This run uses the ASAP7 PDK with modified .lib files. The gates' delay, capacitance and power values were changed, so the results differ from those of the original ASAP7. The other PDK files (.lef, .gds, wire RC) are unchanged.

===== src/rtl/serial_adder_16bit.sv =====
// Nibble-serial adder: one 4-bit ripple add per clock, LSB nibble first.
// The carry is registered between nibbles; the result is published on DONE entry.

module full_adder_4_bit (
  input  logic [3:0] a_i,
  input  logic [3:0] b_i,
  input  logic       c_i,
  output logic [3:0] s_o,
  output logic       c_o
);

  logic [4:0] c;

  assign c[0] = c_i;

  // Plain ripple chain, one full-adder cell per bit.
  for (genvar i = 0; i < 4; i++) begin : g_bit
    assign s_o[i]   = a_i[i] ^ b_i[i] ^ c[i];
    assign c[i+1]   = (a_i[i] & b_i[i])
                    | (c[i] & (a_i[i] ^ b_i[i]));
  end

  assign c_o = c[4];

endmodule

module serial_adder_16bit #(
  parameter int WIDTH = 16
) (
  input  logic             clk,
  input  logic             rst,
  input  logic             start,
  input  logic [WIDTH-1:0] a,
  input  logic [WIDTH-1:0] b,
  input  logic             c_in,
  output logic             busy,
  output logic             done,
  output logic [WIDTH-1:0] sum,
  output logic             c_out,
  output logic             overflow
);

  localparam int NIB = WIDTH / 4;
  localparam int CW  = $clog2(NIB);
  localparam logic [CW-1:0] LAST = CW'(NIB - 1);

  typedef enum logic [1:0] {
    IDLE,
    RUN,
    DONE
  } state_t;

  state_t           state_q, state_d;
  logic [WIDTH-1:0] a_q, a_d;
  logic [WIDTH-1:0] b_q, b_d;
  logic [WIDTH-1:0] res_q, res_d;
  logic [WIDTH-1:0] sum_q, sum_d;
  logic [CW-1:0]    cnt_q, cnt_d;
  logic             cy_q, cy_d;
  logic             amsb_q, amsb_d;
  logic             bmsb_q, bmsb_d;
  logic             cout_q, cout_d;
  logic             ovf_q, ovf_d;

  logic [3:0]       nib_s;
  logic             nib_c;

  full_adder_4_bit u_fa (
    .a_i (a_q[3:0]),
    .b_i (b_q[3:0]),
    .c_i (cy_q),
    .s_o (nib_s),
    .c_o (nib_c)
  );

  // State and datapath registers; reset discards any in-flight add.
  always_ff @(posedge clk or posedge rst) begin
    if (rst) begin
      state_q <= IDLE;
      a_q     <= '0;
      b_q     <= '0;
      res_q   <= '0;
      sum_q   <= '0;
      cnt_q   <= '0;
      cy_q    <= 1'b0;
      amsb_q  <= 1'b0;
      bmsb_q  <= 1'b0;
      cout_q  <= 1'b0;
      ovf_q   <= 1'b0;
    end else begin
      state_q <= state_d;
      a_q     <= a_d;
      b_q     <= b_d;
      res_q   <= res_d;
      sum_q   <= sum_d;
      cnt_q   <= cnt_d;
      cy_q    <= cy_d;
      amsb_q  <= amsb_d;
      bmsb_q  <= bmsb_d;
      cout_q  <= cout_d;
      ovf_q   <= ovf_d;
    end
  end

  // Next state: accept in IDLE/DONE, shift one nibble per RUN cycle.
  always_comb begin
    state_d = state_q;
    a_d     = a_q;
    b_d     = b_q;
    res_d   = res_q;
    sum_d   = sum_q;
    cnt_d   = cnt_q;
    cy_d    = cy_q;
    amsb_d  = amsb_q;
    bmsb_d  = bmsb_q;
    cout_d  = cout_q;
    ovf_d   = ovf_q;
    unique case (state_q)
      IDLE, DONE: begin
        state_d = IDLE;
        if (start) begin
          state_d = RUN;
          a_d     = a;
          b_d     = b;
          cy_d    = c_in;
          cnt_d   = '0;
          amsb_d  = a[WIDTH-1];
          bmsb_d  = b[WIDTH-1];
        end
      end
      RUN: begin
        a_d   = a_q >> 4;
        b_d   = b_q >> 4;
        cy_d  = nib_c;
        cnt_d = cnt_q + CW'(1);
        res_d = {nib_s, res_q[WIDTH-1:4]};
        if (cnt_q == LAST) begin
          state_d = DONE;
          sum_d   = res_d;
          cout_d  = nib_c;
          ovf_d   = (amsb_q == bmsb_q)
                 && (res_d[WIDTH-1] != amsb_q);
        end
      end
      default: state_d = IDLE;
    endcase
  end

  assign busy     = (state_q == RUN);
  assign done     = (state_q == DONE);
  assign sum      = sum_q;
  assign c_out    = cout_q;
  assign overflow = ovf_q;

endmodule


===== config.mk =====
export PLATFORM = asap7
export DESIGN_NAME = serial_adder_16bit
export DESIGN_NICKNAME = d
export VERILOG_FILES = /design/src/rtl/serial_adder_16bit.sv
export SDC_FILE = /design/constraint.sdc
export NUM_CORES = 1
export LEC_CHECK = 0
export BC_NLDM_LIB_FILES = /design/modified/asap7sc7p5t_AO_RVT_FF_nldm_211120.lib /design/modified/asap7sc7p5t_INVBUF_RVT_FF_nldm_220122.lib /design/modified/asap7sc7p5t_OA_RVT_FF_nldm_211120.lib /design/modified/asap7sc7p5t_SIMPLE_RVT_FF_nldm_211120.lib /design/modified/asap7sc7p5t_SEQ_RVT_FF_nldm_220123.lib
export BUFFER_PORTS_ARGS = -buffer_cell BUFx3_ASAP7_75t_R
export CELL_PAD_IN_SITES_DETAIL_PLACEMENT = 1
export CELL_PAD_IN_SITES_GLOBAL_PLACEMENT = 1
export CORE_MARGIN = 1
export CORE_UTILIZATION = 45
export CORNER = BC
export CTS_CLUSTER_DIAMETER = 5
export CTS_CLUSTER_SIZE = 20
export DETAILED_ROUTE_END_ITERATION = 10
export PLACE_DENSITY_LB_ADDON = 0.1
export SYNTH_ARGS = -nofsm -noshare
export SYNTH_HDL_FRONTEND = slang
export SYNTH_HIERARCHICAL = 1
export SYNTH_MINIMUM_KEEP_SIZE = 0
export SYNTH_SLANG_ARGS = --single-unit

===== constraint.sdc =====
# times in ps, capacitances in fF
create_clock -name clk -period 710 [get_ports clk]
set_input_delay 71 -clock clk [delete_from_list [all_inputs] [get_ports clk]]
set_output_delay 71 -clock clk [all_outputs]
set_load 1 [all_outputs]

===== asap7_excerpts/config.mk =====
# Some lines of asap7/config.mk
# A value set with ?= is a default, which the design's own settings replace.
export DONT_USE_CELLS          = *x1p*_ASAP7* *xp*_ASAP7*
export DONT_USE_CELLS          += SDF* ICG*
export IO_PLACER_H             ?= M4
export IO_PLACER_V             ?= M5
export PLACE_DENSITY ?= 0.60
export MIN_ROUTING_LAYER       ?= M2
export MIN_CLK_ROUTING_LAYER   ?= M4
export MAX_ROUTING_LAYER       ?= M7

===== asap7_excerpts/tech.lef =====
# Some lines of asap7/lef/asap7_tech_1x_201209.lef
LAYER M1
  TYPE ROUTING ;
  DIRECTION VERTICAL ;
  PITCH 0.036 ;
  WIDTH 0.018 ;
END M1
LAYER M2
  TYPE ROUTING ;
  DIRECTION HORIZONTAL ;
  WIDTH 0.018 ;
  PITCH 0.045 0.036 ;
END M2
LAYER M3
  TYPE ROUTING ;
  DIRECTION VERTICAL ;
  PITCH 0.036 ;
  WIDTH 0.018 ;
END M3
LAYER M4
  TYPE ROUTING ;
  DIRECTION HORIZONTAL ;
  PITCH 0.048 ;
  WIDTH 0.024 ;
END M4
LAYER M5
  TYPE ROUTING ;
  DIRECTION VERTICAL ;
  PITCH 0.048 ;
  WIDTH 0.024 ;
END M5
LAYER M6
  TYPE ROUTING ;
  DIRECTION HORIZONTAL ;
  PITCH 0.064 ;
  WIDTH 0.032 ;
END M6
LAYER M7
  TYPE ROUTING ;
  DIRECTION VERTICAL ;
  PITCH 0.064 ;
  WIDTH 0.032 ;
  TYPE ROUTING ;
  DIRECTION VERTICAL ;
END M7
# Some lines of asap7/lef/asap7sc7p5t_28_R_1x_220121a.lef
SITE asap7sc7p5t
  CLASS CORE ;
  SIZE 0.054 BY 0.270 ;
END asap7sc7p5t

===== asap7_excerpts/setRC.tcl =====
# Some lines of asap7/setRC.tcl
# Resistance in kohm and capacitance in fF, per um of wire. Final timing uses extracted values instead.
set_layer_rc -layer M2 -resistance 4.62311E-02 -capacitance 1.84542E-01
set_layer_rc -layer M3 -resistance 3.63251E-02 -capacitance 1.53955E-01
set_layer_rc -layer M4 -resistance 2.03083E-02 -capacitance 1.89434E-01
set_layer_rc -layer M5 -resistance 1.93005E-02 -capacitance 1.71593E-01
set_layer_rc -layer M6 -resistance 1.18619E-02 -capacitance 1.76146E-01
set_layer_rc -layer M7 -resistance 1.25311E-02 -capacitance 1.47030E-01
set_wire_rc -signal -resistance 3.23151E-02 -capacitance 1.73323E-01
set_wire_rc -clock -resistance 5.13971E-02 -capacitance 1.44549E-01

===== asap7_excerpts/modified/cells.lib =====
/* modified .lib (not the original values) */
/* An excerpt, not the whole library; the values are the modified ones that the flow read. Cells:
   for some kinds of gate, the type with the most instances after synthesis of run 1. Some cells of
   the worst setup path after layout of run 1 are included. Delay tables are given for some arcs of
   that path, cut to the rows and columns near its slews and loads. Further tables are examples,
   with their first few index points only. All files have the units and conditions of the first.
   Everything else is left out. */
/* /design/modified/asap7sc7p5t_AO_RVT_FF_nldm_211120.lib (modified) */
library (asap7sc7p5t_AO_RVT_FF_nldm_211120) {
  delay_model : table_lookup;
  capacitive_load_unit (1,ff);
  leakage_power_unit : "1pW";
  time_unit : "1ps";
  voltage_unit : "1V";
  input_threshold_pct_fall : 50;
  input_threshold_pct_rise : 50;
  nom_voltage : 0.77;
  output_threshold_pct_fall : 50;
  output_threshold_pct_rise : 50;
  slew_lower_threshold_pct_fall : 10;
  slew_lower_threshold_pct_rise : 10;
  slew_upper_threshold_pct_fall : 90;
  slew_upper_threshold_pct_rise : 90;
  lu_table_template (delay_template_7x7_x1) {
    variable_1 : input_net_transition;
    variable_2 : total_output_net_capacitance;
  }
  power_lut_template (power_template_7x7_x1) {
    variable_1 : input_transition_time;
    variable_2 : total_output_net_capacitance;
  }
  cell (AO221x1_ASAP7_75t_R) {
    area : 0.1458;
    leakage_power () {
      value : 99.3716;
    }
    pin (Y) {
      direction : output;
      function : "(A1 * A2) + (B1 * B2) + (C)";
      timing () {
        related_pin : "A1";
        timing_sense : positive_unate;
        timing_type : combinational;
        cell_rise (delay_template_7x7_x1) {
          index_1 ("5, 10");
          index_2 ("0.72, 1.44");
          values ( \
            "18.1048, 20.4282", \
            "19.3221, 21.6486" \
          );
        }
      }
      internal_power () {
        related_pin : "C";
        when : "(!A1 * !A2 * !B1 * !B2)";
        rise_power (power_template_7x7_x1) {
          index_1 ("5, 10, 20");
          index_2 ("0.72, 1.44");
          values ( \
            "0.0681302, 0.0708593", \
            "0.0661315, 0.068733", \
            "0.0640503, 0.0652119" \
          );
        }
      }
    }
    pin (A1) {
      direction : input;
      capacitance : 0.46147;
    }
    pin (A2) {
      direction : input;
      capacitance : 0.431387;
    }
    pin (B1) {
      direction : input;
      capacitance : 0.501983;
    }
    pin (B2) {
      direction : input;
      capacitance : 0.473076;
    }
    pin (C) {
      direction : input;
      capacitance : 0.470283;
    }
  }
}
/* /design/modified/asap7sc7p5t_INVBUF_RVT_FF_nldm_220122.lib (modified) */
library (asap7sc7p5t_INVBUF_RVT_FF_nldm_211120) {
  lu_table_template (delay_template_7x7_x1) {
    variable_1 : input_net_transition;
    variable_2 : total_output_net_capacitance;
  }
  cell (BUFx2_ASAP7_75t_R) {
    area : 0.0729;
    leakage_power () {
      value : 73.062;
    }
    pin (Y) {
      direction : output;
      function : "A";
    }
    pin (A) {
      direction : input;
      capacitance : 0.559731;
    }
  }
  cell (BUFx3_ASAP7_75t_R) {
    area : 0.08748;
    pin (Y) {
      direction : output;
      function : "A";
      timing () {
        related_pin : "A";
        timing_sense : positive_unate;
        timing_type : combinational;
        cell_fall (delay_template_7x7_x1) {
          index_1 ("80, 160");
          index_2 ("1.44, 2.88");
          values ( \
            "40.4808, 43.2078", \
            "53.3084, 56.3255" \
          );
        }
      }
    }
    pin (A) {
      direction : input;
      capacitance : 0.672708;
    }
  }
  cell (INVx1_ASAP7_75t_R) {
    area : 0.04374;
    leakage_power () {
      value : 30.9854;
    }
    pin (Y) {
      direction : output;
      function : "!A";
    }
    pin (A) {
      direction : input;
      capacitance : 0.840971;
    }
  }
  cell (INVx2_ASAP7_75t_R) {
    area : 0.05832;
    pin (Y) {
      direction : output;
      function : "!A";
      timing () {
        related_pin : "A";
        timing_sense : negative_unate;
        timing_type : combinational;
        cell_fall (delay_template_7x7_x1) {
          index_1 ("40, 80");
          index_2 ("11.52, 23.04");
          values ( \
            "31.0322, 46.9812", \
            "40.6595, 60.7592" \
          );
        }
      }
    }
    pin (A) {
      direction : input;
      capacitance : 1.62415;
    }
  }
}
/* /design/modified/asap7sc7p5t_OA_RVT_FF_nldm_211120.lib (modified) */
library (asap7sc7p5t_OA_RVT_FF_nldm_211120) {
  lu_table_template (delay_template_7x7_x1) {
    variable_1 : input_net_transition;
    variable_2 : total_output_net_capacitance;
  }
  cell (OA21x2_ASAP7_75t_R) {
    area : 0.10206;
    leakage_power () {
      value : 82.8751;
    }
    pin (Y) {
      direction : output;
      function : "(A1 * B) + (A2 * B)";
      timing () {
        related_pin : "A1";
        timing_sense : positive_unate;
        timing_type : combinational;
        cell_rise (delay_template_7x7_x1) {
          index_1 ("5, 10, 20");
          index_2 ("1.44, 2.88, 5.76");
          values ( \
            "13.4131, 15.5833, 19.3007", \
            "14.6664, 16.8371, 20.5516", \
            "17.0694, 19.2177, 22.9247" \
          );
        }
      }
    }
    pin (A1) {
      direction : input;
      capacitance : 0.698743;
    }
    pin (A2) {
      direction : input;
      capacitance : 0.732794;
    }
    pin (B) {
      direction : input;
      capacitance : 0.719043;
    }
  }
}
/* /design/modified/asap7sc7p5t_SIMPLE_RVT_FF_nldm_211120.lib (modified) */
library (asap7sc7p5t_SIMPLE_RVT_FF_nldm_250407) {
  lu_table_template (delay_template_7x7) {
    variable_1 : input_net_transition;
    variable_2 : total_output_net_capacitance;
  }
  power_lut_template (power_template_7x7) {
    variable_1 : input_transition_time;
    variable_2 : total_output_net_capacitance;
  }
  cell (AND3x1_ASAP7_75t_R) {
    area : 0.08748;
    cell_leakage_power : 82.5373;
    leakage_power () {
      value : 82.5373;
    }
    pin (Y) {
      direction : output;
      function : "(A * B * C)";
      timing () {
        related_pin : "A";
        timing_sense : positive_unate;
        timing_type : combinational;
        cell_rise (delay_template_7x7) {
          index_1 ("5, 10");
          index_2 ("0.72, 1.44");
          values ( \
            "17.3172, 20.1316", \
            "18.6977, 21.4965" \
          );
        }
      }
      internal_power () {
        related_pin : "C";
        rise_power (power_template_7x7) {
          index_1 ("5, 10, 20");
          index_2 ("0.72, 1.44");
          values ( \
            "0.340397, 0.349641", \
            "0.33036, 0.339504", \
            "0.321048, 0.32703" \
          );
        }
      }
    }
    pin (A) {
      direction : input;
      capacitance : 0.731721;
    }
    pin (B) {
      direction : input;
      capacitance : 0.685941;
    }
    pin (C) {
      direction : input;
      capacitance : 0.722867;
    }
  }
  cell (FAx1_ASAP7_75t_R) {
    area : 0.20412;
    cell_leakage_power : 161.427;
    leakage_power () {
      value : 161.427;
    }
    pin (CON) {
      direction : output;
      function : "(!A * !B) + (!A * !CI) + (!B * !CI)";
      timing () {
        related_pin : "A";
        timing_sense : negative_unate;
        timing_type : combinational;
        cell_rise (delay_template_7x7) {
          index_1 ("5, 10, 20");
          index_2 ("0.72, 1.44");
          values ( \
            "17.6981, 22.4608", \
            "19.4045, 24.1832", \
            "22.526, 27.3045" \
          );
        }
      }
    }
    pin (SN) {
      direction : output;
      function : "(A * B * !CI) + (A * !B * CI) + (!A * B * CI) + (!A * !B * !CI)";
    }
    pin (A) {
      direction : input;
      capacitance : 1.90025;
    }
    pin (B) {
      direction : input;
      capacitance : 2.08504;
    }
    pin (CI) {
      direction : input;
      capacitance : 1.5357;
    }
  }
  cell (NAND2x1_ASAP7_75t_R) {
    area : 0.08748;
    cell_leakage_power : 51.8462;
    leakage_power () {
      value : 51.8462;
    }
    pin (Y) {
      direction : output;
      function : "(!A) + (!B)";
    }
    pin (A) {
      direction : input;
      capacitance : 1.17609;
    }
    pin (B) {
      direction : input;
      capacitance : 1.1778;
    }
  }
  cell (NAND2x2_ASAP7_75t_R) {
    area : 0.1458;
    pin (Y) {
      direction : output;
      function : "(!A) + (!B)";
      timing () {
        related_pin : "B";
        timing_sense : negative_unate;
        timing_type : combinational;
        cell_rise (delay_template_7x7) {
          index_1 ("80, 160, 320");
          index_2 ("2.88, 5.76, 11.52, 23.04");
          values ( \
            "20.8785, 27.7859, 38.615, 55.2151", \
            "29.0051, 38.1709, 52.4971, 74.3517", \
            "41.8883, 53.8458, 72.6611, 101.794" \
          );
        }
      }
    }
    pin (A) {
      direction : input;
      capacitance : 2.28801;
    }
    pin (B) {
      direction : input;
      capacitance : 2.42172;
    }
  }
  cell (NOR2x1_ASAP7_75t_R) {
    area : 0.08748;
    cell_leakage_power : 43.5793;
    leakage_power () {
      value : 43.5793;
    }
    pin (Y) {
      direction : output;
      function : "(!A * !B)";
      timing () {
        related_pin : "A";
        timing_sense : negative_unate;
        timing_type : combinational;
        cell_rise (delay_template_7x7) {
          index_1 ("5, 10, 20");
          index_2 ("0.72, 1.44, 2.88");
          values ( \
            "7.75681, 9.91643, 14.1404", \
            "9.1501, 11.3786, 15.6237", \
            "10.9451, 13.6021, 18.3191" \
          );
        }
      }
    }
    pin (A) {
      direction : input;
      capacitance : 1.03497;
    }
    pin (B) {
      direction : input;
      capacitance : 1.04898;
    }
  }
  cell (OR4x1_ASAP7_75t_R) {
    area : 0.10206;
    cell_leakage_power : 81.2652;
    leakage_power () {
      value : 81.2652;
    }
    pin (Y) {
      direction : output;
      function : "(A) + (B) + (C) + (D)";
      timing () {
        related_pin : "A";
        timing_sense : positive_unate;
        timing_type : combinational;
        cell_rise (delay_template_7x7) {
          index_1 ("5, 10");
          index_2 ("0.72, 1.44");
          values ( \
            "14.7009, 17.7362", \
            "16.8014, 19.8404" \
          );
        }
      }
    }
    pin (A) {
      direction : input;
      capacitance : 0.755469;
    }
    pin (B) {
      direction : input;
      capacitance : 0.705692;
    }
    pin (C) {
      direction : input;
      capacitance : 0.704184;
    }
    pin (D) {
      direction : input;
      capacitance : 0.725009;
    }
  }
  cell (TIEHIx1_ASAP7_75t_R) {
    area : 0.04374;
    cell_leakage_power : 0.683228;
    leakage_power () {
      value : 0.683228;
    }
    pin (H) {
      direction : output;
      function : "1";
    }
  }
}
/* /design/modified/asap7sc7p5t_SEQ_RVT_FF_nldm_220123.lib (modified) */
library (asap7sc7p5t_SEQ_RVT_FF_nldm_220123) {
  lu_table_template (delay_template_7x7) {
    variable_1 : input_net_transition;
    variable_2 : total_output_net_capacitance;
  }
  power_lut_template (passive_power_template_7x1) {
    variable_1 : input_transition_time;
  }
  cell (DFFASRHQNx1_ASAP7_75t_R) {
    area : 0.37908;
    leakage_power () {
      value : 205.925;
    }
    pin (QN) {
      direction : output;
      function : "IQN";
      timing () {
        related_pin : "CLK";
        timing_sense : non_unate;
        timing_type : rising_edge;
        cell_fall (delay_template_7x7) {
          index_1 ("20, 40");
          index_2 ("11.52, 23.04");
          values ( \
            "118.97, 162.187", \
            "125.451, 168.722" \
          );
        }
      }
    }
    pin (CLK) {
      direction : input;
      capacitance : 0.654098;
      internal_power () {
        when : "(!D * !RESETN * !SETN * !QN)";
        rise_power (passive_power_template_7x1) {
          index_1 ("5, 10, 20");
          values ( \
            "0.237495, 0.234059, 0.23073" \
          );
        }
      }
    }
    pin (D) {
      direction : input;
      capacitance : 0.810458;
    }
    pin (RESETN) {
      direction : input;
      capacitance : 1.04378;
    }
    pin (SETN) {
      direction : input;
      capacitance : 1.5138;
    }
    ff (IQN,IQNN) {
      clear : "!SETN";
      clocked_on : "CLK";
      next_state : "!D";
      preset : "!RESETN";
    }
  }
}

(results with the modified .lib)
# Use of the excerpt's cells after synthesis of run 1
# lib_cell n area_um2
set synth_cells_by_type {}
lappend synth_cells_by_type {DFFASRHQNx1 69 26.157}
lappend synth_cells_by_type {INVx1 57 2.493}
lappend synth_cells_by_type {AND3x1 35 3.062}
lappend synth_cells_by_type {AO221x1 25 3.645}
lappend synth_cells_by_type {BUFx2 19 1.385}
lappend synth_cells_by_type {OA21x2 18 1.837}
lappend synth_cells_by_type {INVx2 11 0.642}
lappend synth_cells_by_type {OR4x1 9 0.919}
lappend synth_cells_by_type {FAx1 4 0.816}
lappend synth_cells_by_type {BUFx3 3 0.262}
lappend synth_cells_by_type {NAND2x1 3 0.262}
lappend synth_cells_by_type {NOR2x1 2 0.175}
lappend synth_cells_by_type {NAND2x2 1 0.146}
lappend synth_cells_by_type {TIEHIx1 1 0.044}
lappend synth_cells_by_type {{types not in the excerpt (12)} 50 5.555}
lappend synth_cells_by_type {{all cells} 307 47.400}

# Cell delays on the worst setup path of the routed design of run 1
# Loads are pin plus wire capacitance. Wire resistance can move a delay away from a plain table lookup.
dict set report layout_path_start {
  path_kind {register to output}
  launch_clock_arrival_ps 70.7
}
# lib_cell arc edges input_wire_delay_ps input_transition_ps fanout output_load_fF arc_delay_ps out_arrival_ps
set layout_arcs {}
lappend layout_arcs {DFFASRHQNx1 {CLK to QN} {rise to fall} 0.0 39.5 21 19.12 152.5 223.2}
lappend layout_arcs {NAND2x2 {B to Y} {fall to rise} 2.9 169.9 10 11.24 52.3 278.4}
lappend layout_arcs {INVx2 {A to Y} {rise to fall} 1.5 65.4 30 20.78 49.8 329.7}
lappend layout_arcs {BUFx3 {A to Y} {fall to fall} 1.8 80.2 1 1.24 40.1 371.6}
dict set report layout_path_end {
  arrival_ps 371.7
  t_required_ps 639.0
  path_slack_ps 267.3
}

(results with the modified .lib)
==> results.sh, run 1 <==
export IMPL_syn_area_um2=47.40
export IMPL_num_io_pins=56
export IMPL_clk_path_buf_depth=2
export IMPL_skew_ps=5.736
export IMPL_end_kind="output port"
export IMPL_num_rows=37
export IMPL_num_vias=3265
export IMPL_finalSetupViolations=0
export IMPL_dominantRegCellSynth="DFFASRHQNx1"
export IMPL_drtAntennaViolNets=0
export IMPL_cts_setup_buffers=0
export IMPL_htree_levels=3
export IMPL_yosysUniqueCellTypes=26
export IMPL_synth_warnings=33
export IMPL_die_x_um=12.26
export IMPL_worstSetupStartpointType="flop"
export IMPL_die_h_um=12.26
export IMPL_maxCapViolations=0
export IMPL_crit_arrival_ps=372
export IMPL_tightest_slew_ps=207.4
export IMPL_grt_pass1_vias=3218
export IMPL_synth_top_cells_by_area="DFFASRHQNx1 (55%), AO221x1 (7.7%), AND3x1 (6.5%)"
export IMPL_firstDrtPassIters=4
export IMPL_yosysTopAreaCell="DFFASRHQNx1"
export IMPL_setup_tns_ps=0
export IMPL_power_mw=0.6169
export IMPL_port_buffers=55
export IMPL_status="finished, final reports clean"
export IMPL_critical_path_max_fanout=30
export IMPL_slew_violations=0
export IMPL_rsz0062_at_grt="false"
export IMPL_wl_per_cell_um=1.832
export IMPL_core_area_um2=102.0
export IMPL_die_area_um2=150.4
export IMPL_fin_crit_ps=442.7
export IMPL_leakage_nw=26.15
export IMPL_drc=0
export IMPL_hold_slack_ps=12.46
export IMPL_cts_sinks=69
export IMPL_m3_usage_pct=14.68
export IMPL_fin_util_pct=56.56
export IMPL_start_util_pct=46.49
export IMPL_dp_hpwl_um=639.5
export IMPL_grt_start_max_net_pins=54
export IMPL_clock_root_buffer="BUFx2"
export IMPL_most_common_layout_cells="DFFASRHQNx1 (69), TIEHIx1 (69), BUFx3 (61)"
export IMPL_cts_buffers=9
export IMPL_via_per_inst=6.440
export IMPL_area_delta_synth_final_pct=21.65
export IMPL_asyncSetResetFlopFracSynth_pct=100.0
export IMPL_grt_usage_pct=7.921
export IMPL_power_density_nw_per_um2=10700
export IMPL_gr_usage_m2_pct=18.58
export IMPL_place_gp_congestion=0.5355
export IMPL_top_usage_layer="M2"
export IMPL_cts_resized=0
export IMPL_hold_viol=0
export IMPL_path_class="reg -> out"
export IMPL_synth_cells=307
export IMPL_drive_gt1_share_pct=27.02
export IMPL_slew_headroom_pct=35.20
export IMPL_ys_seq_elements=69
export IMPL_tritoncts="built"
export IMPL_grt_util_m4_pct=2.860
export IMPL_antenna_cells_inserted=0
export IMPL_finalCritPeriodShare_pct=62.35
export IMPL_vdd_ir_drop_max_v=0.004863
export IMPL_insertion_delay_ps=71
export IMPL_pre_cts_ws_ps=335.5
export IMPL_num_nets_final=468
export IMPL_wl_um=929
export IMPL_clk_pin_slew_ps=41
export IMPL_setup_slack_ps=267.3
export IMPL_hold_class="in -> reg"
export IMPL_yosysSeqAreaShare_pct=55.18
export IMPL_yosysTopAreaCellShare_pct=55.18
export IMPL_grt_overflow=0
export IMPL_postSynthAreaPerCell_um2=0.1544
export IMPL_drt_iter0_drc=147
export IMPL_worst_ep_required_time_ps=639
export IMPL_fmax_mhz=2259
export IMPL_grt_first_pass_wirelength_um=1522
[where the power goes]
group / internal, mW / leakage [nW] / switching, mW
sequential: 0.174 / 8.71 / 0.0423
clock: 0.0324 / 0.963 / 0.0581
combinational: 0.111 / 16.5 / 0.199
[routing by layer]
| metal | routed length, µm | part of all wire (%) |
|---|---|---|
| M7 | 0 | 0 |
| M2 | 370 | 40 |
| M5 | 39 | 4.2 |
| M4 | 83 | 8.9 |
| M3 | 435 | 47 |
| M6 | 0 | 0 |
[flip-flops by register name, summed over array words and instances, names as in the netlist]
signal and flops:
a_q 16, b_q 16, sum 16, res_q 12, cnt_q 2, state_q 2, amsb_q 1, bmsb_q 1
c_out 1, cy_q 1, overflow 1
[Yosys cell counts (all sizes together) (3+ instances only)]
| cell | instances |
|---|---|
| AND3 | 35 |
| AND4 | 9 |
| AO21 | 3 |
| AO221 | 25 |
| AO32 | 8 |
| AOI21 | 16 |
| BUF | 24 |
| DFFASRHQN | 69 |
| FA | 4 |
| INV | 69 |
| NAND2 | 4 |
| OA21 | 18 |
| OR3 | 6 |
| OR4 | 9 |
[cell type report]
| class | count | area, µm² |
|---|---|---|
| Sequential cell | 69 | 26.16 |
| Clock buffer | 15 | 1.473 |
| Tap cell | 74 | 2.158 |
| Fill cell | 744 | 44.29 |
| Tie cell | 69 | 3.018 |
| Multi-Input combinational cell | 144 | 15.91 |
| Timing Repair Buffer | 66 | 5.642 |
| Clock inverter | 1 | 0.05832 |
| Inverter | 69 | 3.251 |
[critical path, cell delays in order (launching register included)]
cell and delay [ps]:
DFFASRHQNx1 152, NAND2x2 52, INVx2 50, BUFx3 40
[final timing paths]
check | from | to | slack [ps] | depth (start not counted)
worst max-delay path | state_q[1]$_DFFE_PP0P_ | busy | 267 | 3
worst max register to register | state_q[1]$_DFFE_PP0P_ | sum[12]$_DFFE_PP0P_ | 326 | 4
max in group asynchronous | rst | a_q[12]$_DFFE_PP0P_ | 542 | 4
worst min-delay path | b[9] | b_q[9]$_DFFE_PP0P_ | 12 | 3
worst min register to register | sum[4]$_DFFE_PP0P_ | sum[4]$_DFFE_PP0P_ | 58 | 1
min in group asynchronous | rst | b_q[5]$_DFFE_PP0P_ | 18 | 3
[repair_timing]
item,4_1_cts,5_1_grt
hold buffers,1,8
hold endpoints to repair,8,10
endpoints found under the setup margin,0,0
[kinds of logic after synthesis]
family          synth area share, %
flops                         55.18
simple gates                  13.81
other cells                 0.09228
compound gates                18.03
fa+ha+maj                     1.723
buf+inv                       11.17
[stage by stage]
stage                     instances  instance area, µm²
final                           507               57.66
after global routing            507               57.66
after CTS                       499               57.08
after detailed placement        482               55.48
after global placement          482               55.48
after floorplan                 375               50.37
Power figures use the tool's default switching activity.
==> inputs of run 2 (changes only) <==
==> constraint.sdc (replaced) <==
# times in ps, capacitances in fF
create_clock -name clk -period 415 [get_ports clk]
set_input_delay 41.5 -clock clk [delete_from_list [all_inputs] [get_ports clk]]
set_output_delay 41.5 -clock clk [all_outputs]
set_load 1 [all_outputs]
(results with the modified .lib)
==> run 2 against run 1 <==
Utilization grew 4.2 points. Critical endpoint unchanged. Global-route usage grew 0.51 points. Wire length grew 14%. Critical path type unchanged. Design area grew 7.4%.
==> results.sh, run 2 (synthesis results as in run 1) <==
export IMPL_finalCritPeriodShare_pct=89.59
export IMPL_most_common_layout_cells="BUFx2 (72), DFFASRHQNx1 (69), TIEHIx1 (69)"
export IMPL_slew_headroom_pct=31.22
export IMPL_m2_length_um=405
export IMPL_core_area_um2=102.0
export IMPL_hold_class="in -> async"
export IMPL_path_class="reg -> out"
export IMPL_tightest_slew_ps=220.1
export IMPL_drtAntennaViolNets=0
export IMPL_r2r_slack_ps=52
export IMPL_hold_viol=0
export IMPL_skew_ps=6.094
export IMPL_finish_instance_area_um2=61.92
export IMPL_slowest_delay_ps=127
export IMPL_slew_violations=0
export IMPL_wl_um=1062
export IMPL_clock_root_buffer="BUFx2"
export IMPL_grt_first_pass_wirelength_um=1637
export IMPL_tritoncts="built"
export IMPL_dr_wl_m3_um=523
export IMPL_grt_overflow=0
export IMPL_power_density_nw_per_um2=17330
export IMPL_r2r_cells=12
export IMPL_status="finished, final reports clean"
export IMPL_via_per_inst=6.383
export IMPL_fin_util_pct=60.73
export IMPL_post_dp_cell_area_um2=55.80
export IMPL_die_h_um=12.26
export IMPL_area_delta_synth_final_pct=30.64
export IMPL_worst_path_max_delay_cell="DFFASRHQNx1"
export IMPL_dp_hpwl_um=654.2
export IMPL_drc=0
export IMPL_vdd_ir_drop_max_v=0.006667
export IMPL_antenna_cells_inserted=0
export IMPL_worst_ep_required_time_ps=374
export IMPL_finalSetupViolations=0
export IMPL_cts_sinks=69
export IMPL_clk_path_buf_depth=2
export IMPL_port_buffers=55
export IMPL_leakage_nw=28.42
export IMPL_num_vias=3600
export IMPL_power_mw=1.073
export IMPL_pre_cts_ws_ps=58.92
export IMPL_die_area_um2=150.4
export IMPL_num_nets_final=525
export IMPL_clk_pin_slew_ps=40
export IMPL_drive_gt1_share_pct=35.51
export IMPL_insertion_delay_ps=71
export IMPL_m4_length_um=97
export IMPL_wl_per_cell_um=1.883
export IMPL_fmax_mhz=2690
export IMPL_hold_slack_ps=3.711
export IMPL_firstDrtPassIters=4
export IMPL_maxCapViolations=0
export IMPL_fin_crit_ps=371.8
export IMPL_mostFrequentLayoutCell="BUFx2"
export IMPL_highest_layer="M5"
export IMPL_cts_buffers=9
export IMPL_num_io_pins=56
export IMPL_numPlacedInstances=485
export IMPL_setup_slack_ps=43.20
export IMPL_critical_path_max_fanout=30
export IMPL_end_kind="output port"
export IMPL_place_gp_congestion=0.5488
export IMPL_start_util_pct=46.49
export IMPL_rr_startpoint="b_q[0]$_DFFE_PP0P_"
export IMPL_path_cells="NAND2x2, INVx2, BUFx3"
export IMPL_rsz0062_at_grt="false"
export IMPL_num_rows=37
export IMPL_worstSetupStartpointType="flop"
export IMPL_r2r_end="overflow$_DFFE_PP0P_"
export IMPL_drt_iter0_drc=147
export IMPL_cts_resized=0
export IMPL_fin_cells=564
export IMPL_setup_tns_ps=0
export IMPL_crit_arrival_ps=330
export IMPL_grt_pass1_vias=3439
export IMPL_die_x_um=12.26
export IMPL_htree_levels=3
export IMPL_grt_start_max_net_pins=54
export IMPL_grt_usage_pct=8.433
-- run 2: worst max-delay path by stage --
stage	start	to	cells past startpoint
6_report	state_q[1]$_DFFE_PP0P_	busy	3
4_1_cts	state_q[1]$_DFFE_PP0P_	busy	3
5_1_grt	state_q[1]$_DFFE_PP0P_	busy	3
3_3_place_gp	b_q[0]$_DFFE_PP0P_	overflow$_DFFE_PP0P_	12
2_1_floorplan	b_q[0]$_DFFE_PP0P_	overflow$_DFFE_PP0P_	12
3_5_place_dp	b_q[0]$_DFFE_PP0P_	overflow$_DFFE_PP0P_	12
-- run 2: area by class of cell --
class,instances,area (µm²)
tie,69,3.018
fill,774,40.04
sequential,69,26.16
tap,74,2.158
inverter,69,3.251
timing repair buffer,123,9.900
multi-input combinational,144,15.91
clock buffer,15,1.473
clock inverter,1,0.05832
-- run 2: metal layers --
| metal | track usage, % | vias up |
|---|---|---|
| M1 | - | 1326 |
| M2 | 19.62 | 2001 |
| M3 | 16.45 | 232 |
| M4 | 2.593 | 41 |
| M5 | 2.847 | 0 |
| M6 | 0 | 0 |
| M7 | 0 | - |
-- run 2: worst max-delay path, delay by kind of cell, from the launching register on --
kind / cells / cell delay (ps)
buffers and inverters: 2 / 84
flip-flops: 1 / 127
AND/OR/NAND/NOR: 1 / 45
-- run 2: power by group --
group          internal [mW]  switching, mW  total [mW]
clock                 0.0555          0.101       0.157
sequential             0.298         0.0700       0.368
combinational          0.197          0.352       0.549
-- run 2: what timing repair did --
action	CTS	global route
hold buffers	42	21
hold endpoints to repair	62	21
setup buffers	0	0
==> inputs of run 3 (changes only) <==
--- a/config.mk
+++ b/config.mk
@@ -10,7 +10,7 @@
 export CELL_PAD_IN_SITES_DETAIL_PLACEMENT = 1
 export CELL_PAD_IN_SITES_GLOBAL_PLACEMENT = 1
 export CORE_MARGIN = 1
-export CORE_UTILIZATION = 45
+export CORE_UTILIZATION = 46
 export CORNER = BC
 export CTS_CLUSTER_DIAMETER = 5
 export CTS_CLUSTER_SIZE = 20
(results with the modified .lib)
==> run 3 against run 2 <==
Critical path depth grew 1. Cell count increased by 0.18%. Critical endpoint unchanged. Via count down 0.39%. Register-to-register slack hardly changed. Maximum frequency increased by 2.0%.
==> results.sh, run 3 (synthesis results as in run 1) <==
export IMPL_status="finished, final reports clean"
export IMPL_antenna_cells_inserted=0
export IMPL_htree_levels=3
export IMPL_crit_arrival_ps=323
export IMPL_maxCapViolations=0
export IMPL_most_common_layout_cells="BUFx2 (75), DFFASRHQNx1 (69), TIEHIx1 (69)"
export IMPL_wl_per_cell_um=1.802
export IMPL_num_nets_final=526
export IMPL_hold_slack_ps=8.401
export IMPL_pwr_share_comb_pct=48.6
export IMPL_port_buffers=55
export IMPL_leakage_nw=29.39
export IMPL_switching_share_pct=46.65
export IMPL_critical_path_max_fanout=30
export IMPL_critPathTopFamily="buffers and inverters"
export IMPL_worst_path_buf_inv=3
export IMPL_worst_path_max_delay_cell="DFFASRHQNx1"
export IMPL_firstDrtPassIters=3
export IMPL_mostFrequentLayoutCell="BUFx2"
export IMPL_dp_hpwl_um=634.3
export IMPL_dr_wl_m3_um=501
export IMPL_start_util_pct=46.99
export IMPL_grt_pass1_vias=3575
export IMPL_drt_iter0_drc=153
export IMPL_slowest_delay_ps=86
export IMPL_rsz0062_at_grt="false"
export IMPL_grt_start_max_net_pins=54
export IMPL_m2_length_um=398
export IMPL_clock_root_buffer="BUFx2"
export IMPL_cts_buffers=9
export IMPL_tightest_slew_ps=188.1
export IMPL_pwr_share_clk_pct=19.2
export IMPL_skew_ps=5.825
export IMPL_via_per_inst=6.347
export IMPL_finalCritPeriodShare_pct=87.86
export IMPL_setup_tns_ps=0
export IMPL_vdd_ir_drop_max_v=0.007297
export IMPL_clk_path_buf_depth=2
export IMPL_die_x_um=12.15
export IMPL_cts_setup_buffers=0
export IMPL_grt_usage_pct=8.776
export IMPL_core_area_um2=100.9
export IMPL_m4_length_um=86
export IMPL_numPlacedInstances=483
export IMPL_finish_instance_area_um2=63.01
export IMPL_n_fill_cell=752
export IMPL_die_area_um2=147.6
export IMPL_hold_class="in -> async"
export IMPL_num_vias=3586
export IMPL_cts_sinks=69
export IMPL_num_io_pins=56
export IMPL_path_cells="INVx2, NAND2x2, INVx2, BUFx3"
export IMPL_slew_violations=0
export IMPL_fin_crit_ps=364.6
export IMPL_area_delta_synth_final_pct=32.94
export IMPL_power_mw=1.132
export IMPL_power_density_nw_per_um2=17960
export IMPL_post_dp_cell_area_um2=55.68
export IMPL_hold_viol=0
export IMPL_fin_cells=565
export IMPL_wl_um=1018
export IMPL_insertion_delay_ps=72
export IMPL_slew_headroom_pct=41.21
export IMPL_path_class="reg -> out"
export IMPL_seqPwrFrac_pct=32.1
export IMPL_internal_power_mw=0.6038
export IMPL_place_gp_congestion=0.5473
export IMPL_tritoncts="built"
export IMPL_fmax_mhz=2743
export IMPL_clk_pin_slew_ps=43
export IMPL_die_h_um=12.15
export IMPL_p_sw_mw=0.5279
export IMPL_grt_first_pass_wirelength_um=1702
export IMPL_drtAntennaViolNets=0
export IMPL_grt_overflow=0
export IMPL_num_rows=37
export IMPL_r2r_slack_ps=53
export IMPL_end_kind="output port"
export IMPL_drc=0
export IMPL_worstSetupStartpointType="flop"
export IMPL_cpMostUsedCell="INVx2"
export IMPL_worst_ep_required_time_ps=374
export IMPL_finalSetupViolations=0
export IMPL_drive_gt1_share_pct=35.64
==> run 3: cell type report <==
type | count | area, µm² | share of cell area (%)
flip-flops and latches | 69 | 26.16 | 41.51
multi-input cells | 144 | 15.91 | 25.24
repair buffers | 124 | 10.00 | 15.87
inverters | 69 | 3.251 | 5.160
tie cells | 69 | 3.018 | 4.789
clock buffers | 15 | 2.464 | 3.910
well taps | 74 | 2.158 | 3.424
clock inverters | 1 | 0.05832 | 0.09255
==> run 3: power groups by stage <==
stage | combinational [mW] | sequential, mW | clock, mW
2_1_floorplan | 0.460 | 0.362 | 0
3_3_place_gp | 0.532 | 0.368 | 0
3_5_place_dp | 0.537 | 0.370 | 0
4_1_cts | 0.550 | 0.364 | 0.220
5_1_grt | 0.584 | 0.371 | 0.227
6_report | 0.550 | 0.364 | 0.218
==> run 3: stage by stage <==
| stage | setup slack, ps | util [%] |
|---|---|---|
| floorplan | 72.27 | - |
| global placement | 62.87 | 55.20 |
| detailed placement | 56.76 | 55.20 |
| CTS | 50.14 | 62.25 |
| global route | 36.31 | 62.47 |
| finish | 50.40 | 62.47 |
==> run 3: worst paths after layout <==
kind	from	end	depth (start not counted)
worst max register to register	b_q[0]$_DFFE_PP0P_	overflow$_DFFE_PP0P_	12
worst min-delay path	rst	sum[3]$_DFFE_PP0P_	3
worst max-delay path	state_q[0]$_DFFE_PP0P_	busy	4
worst min register to register	res_q[7]$_DFFE_PP0P_	res_q[7]$_DFFE_PP0P_	1
max in group asynchronous	rst	a_q[13]$_DFFE_PP0P_	4
min in group clk	b[13]	b_q[13]$_DFFE_PP0P_	4
==> run 3: repair_timing <==
item / 4_1_cts / 5_1_grt
endpoints found under the hold margin: 74 / 3
resized for setup: 0 / 0
hold buffers: 63 / 3
==> run 3: worst register-to-register path: cells and delay by family (launching register included) <==
kind                     cells  stage delay, ps
flip-flops                   1              72
AND/OR/NAND/NOR              2              69
AO/OA/AOI/OAI                1              14
buffers and inverters        5              72
adder cells (fa/ha/maj)      4             139
==> run 3: per-layer routing <==
layer / GRT usage (%) / part of all wire (%) / vias up
M1: - / - / 1328
M6: 0 / 0 / 0
M4: 2.231 / 8.4 / 37
M7: 0 / 0 / -
M3: 17.25 / 49 / 217
M5: 3.168 / 3.1 / 0
M2: 20.62 / 39 / 2004
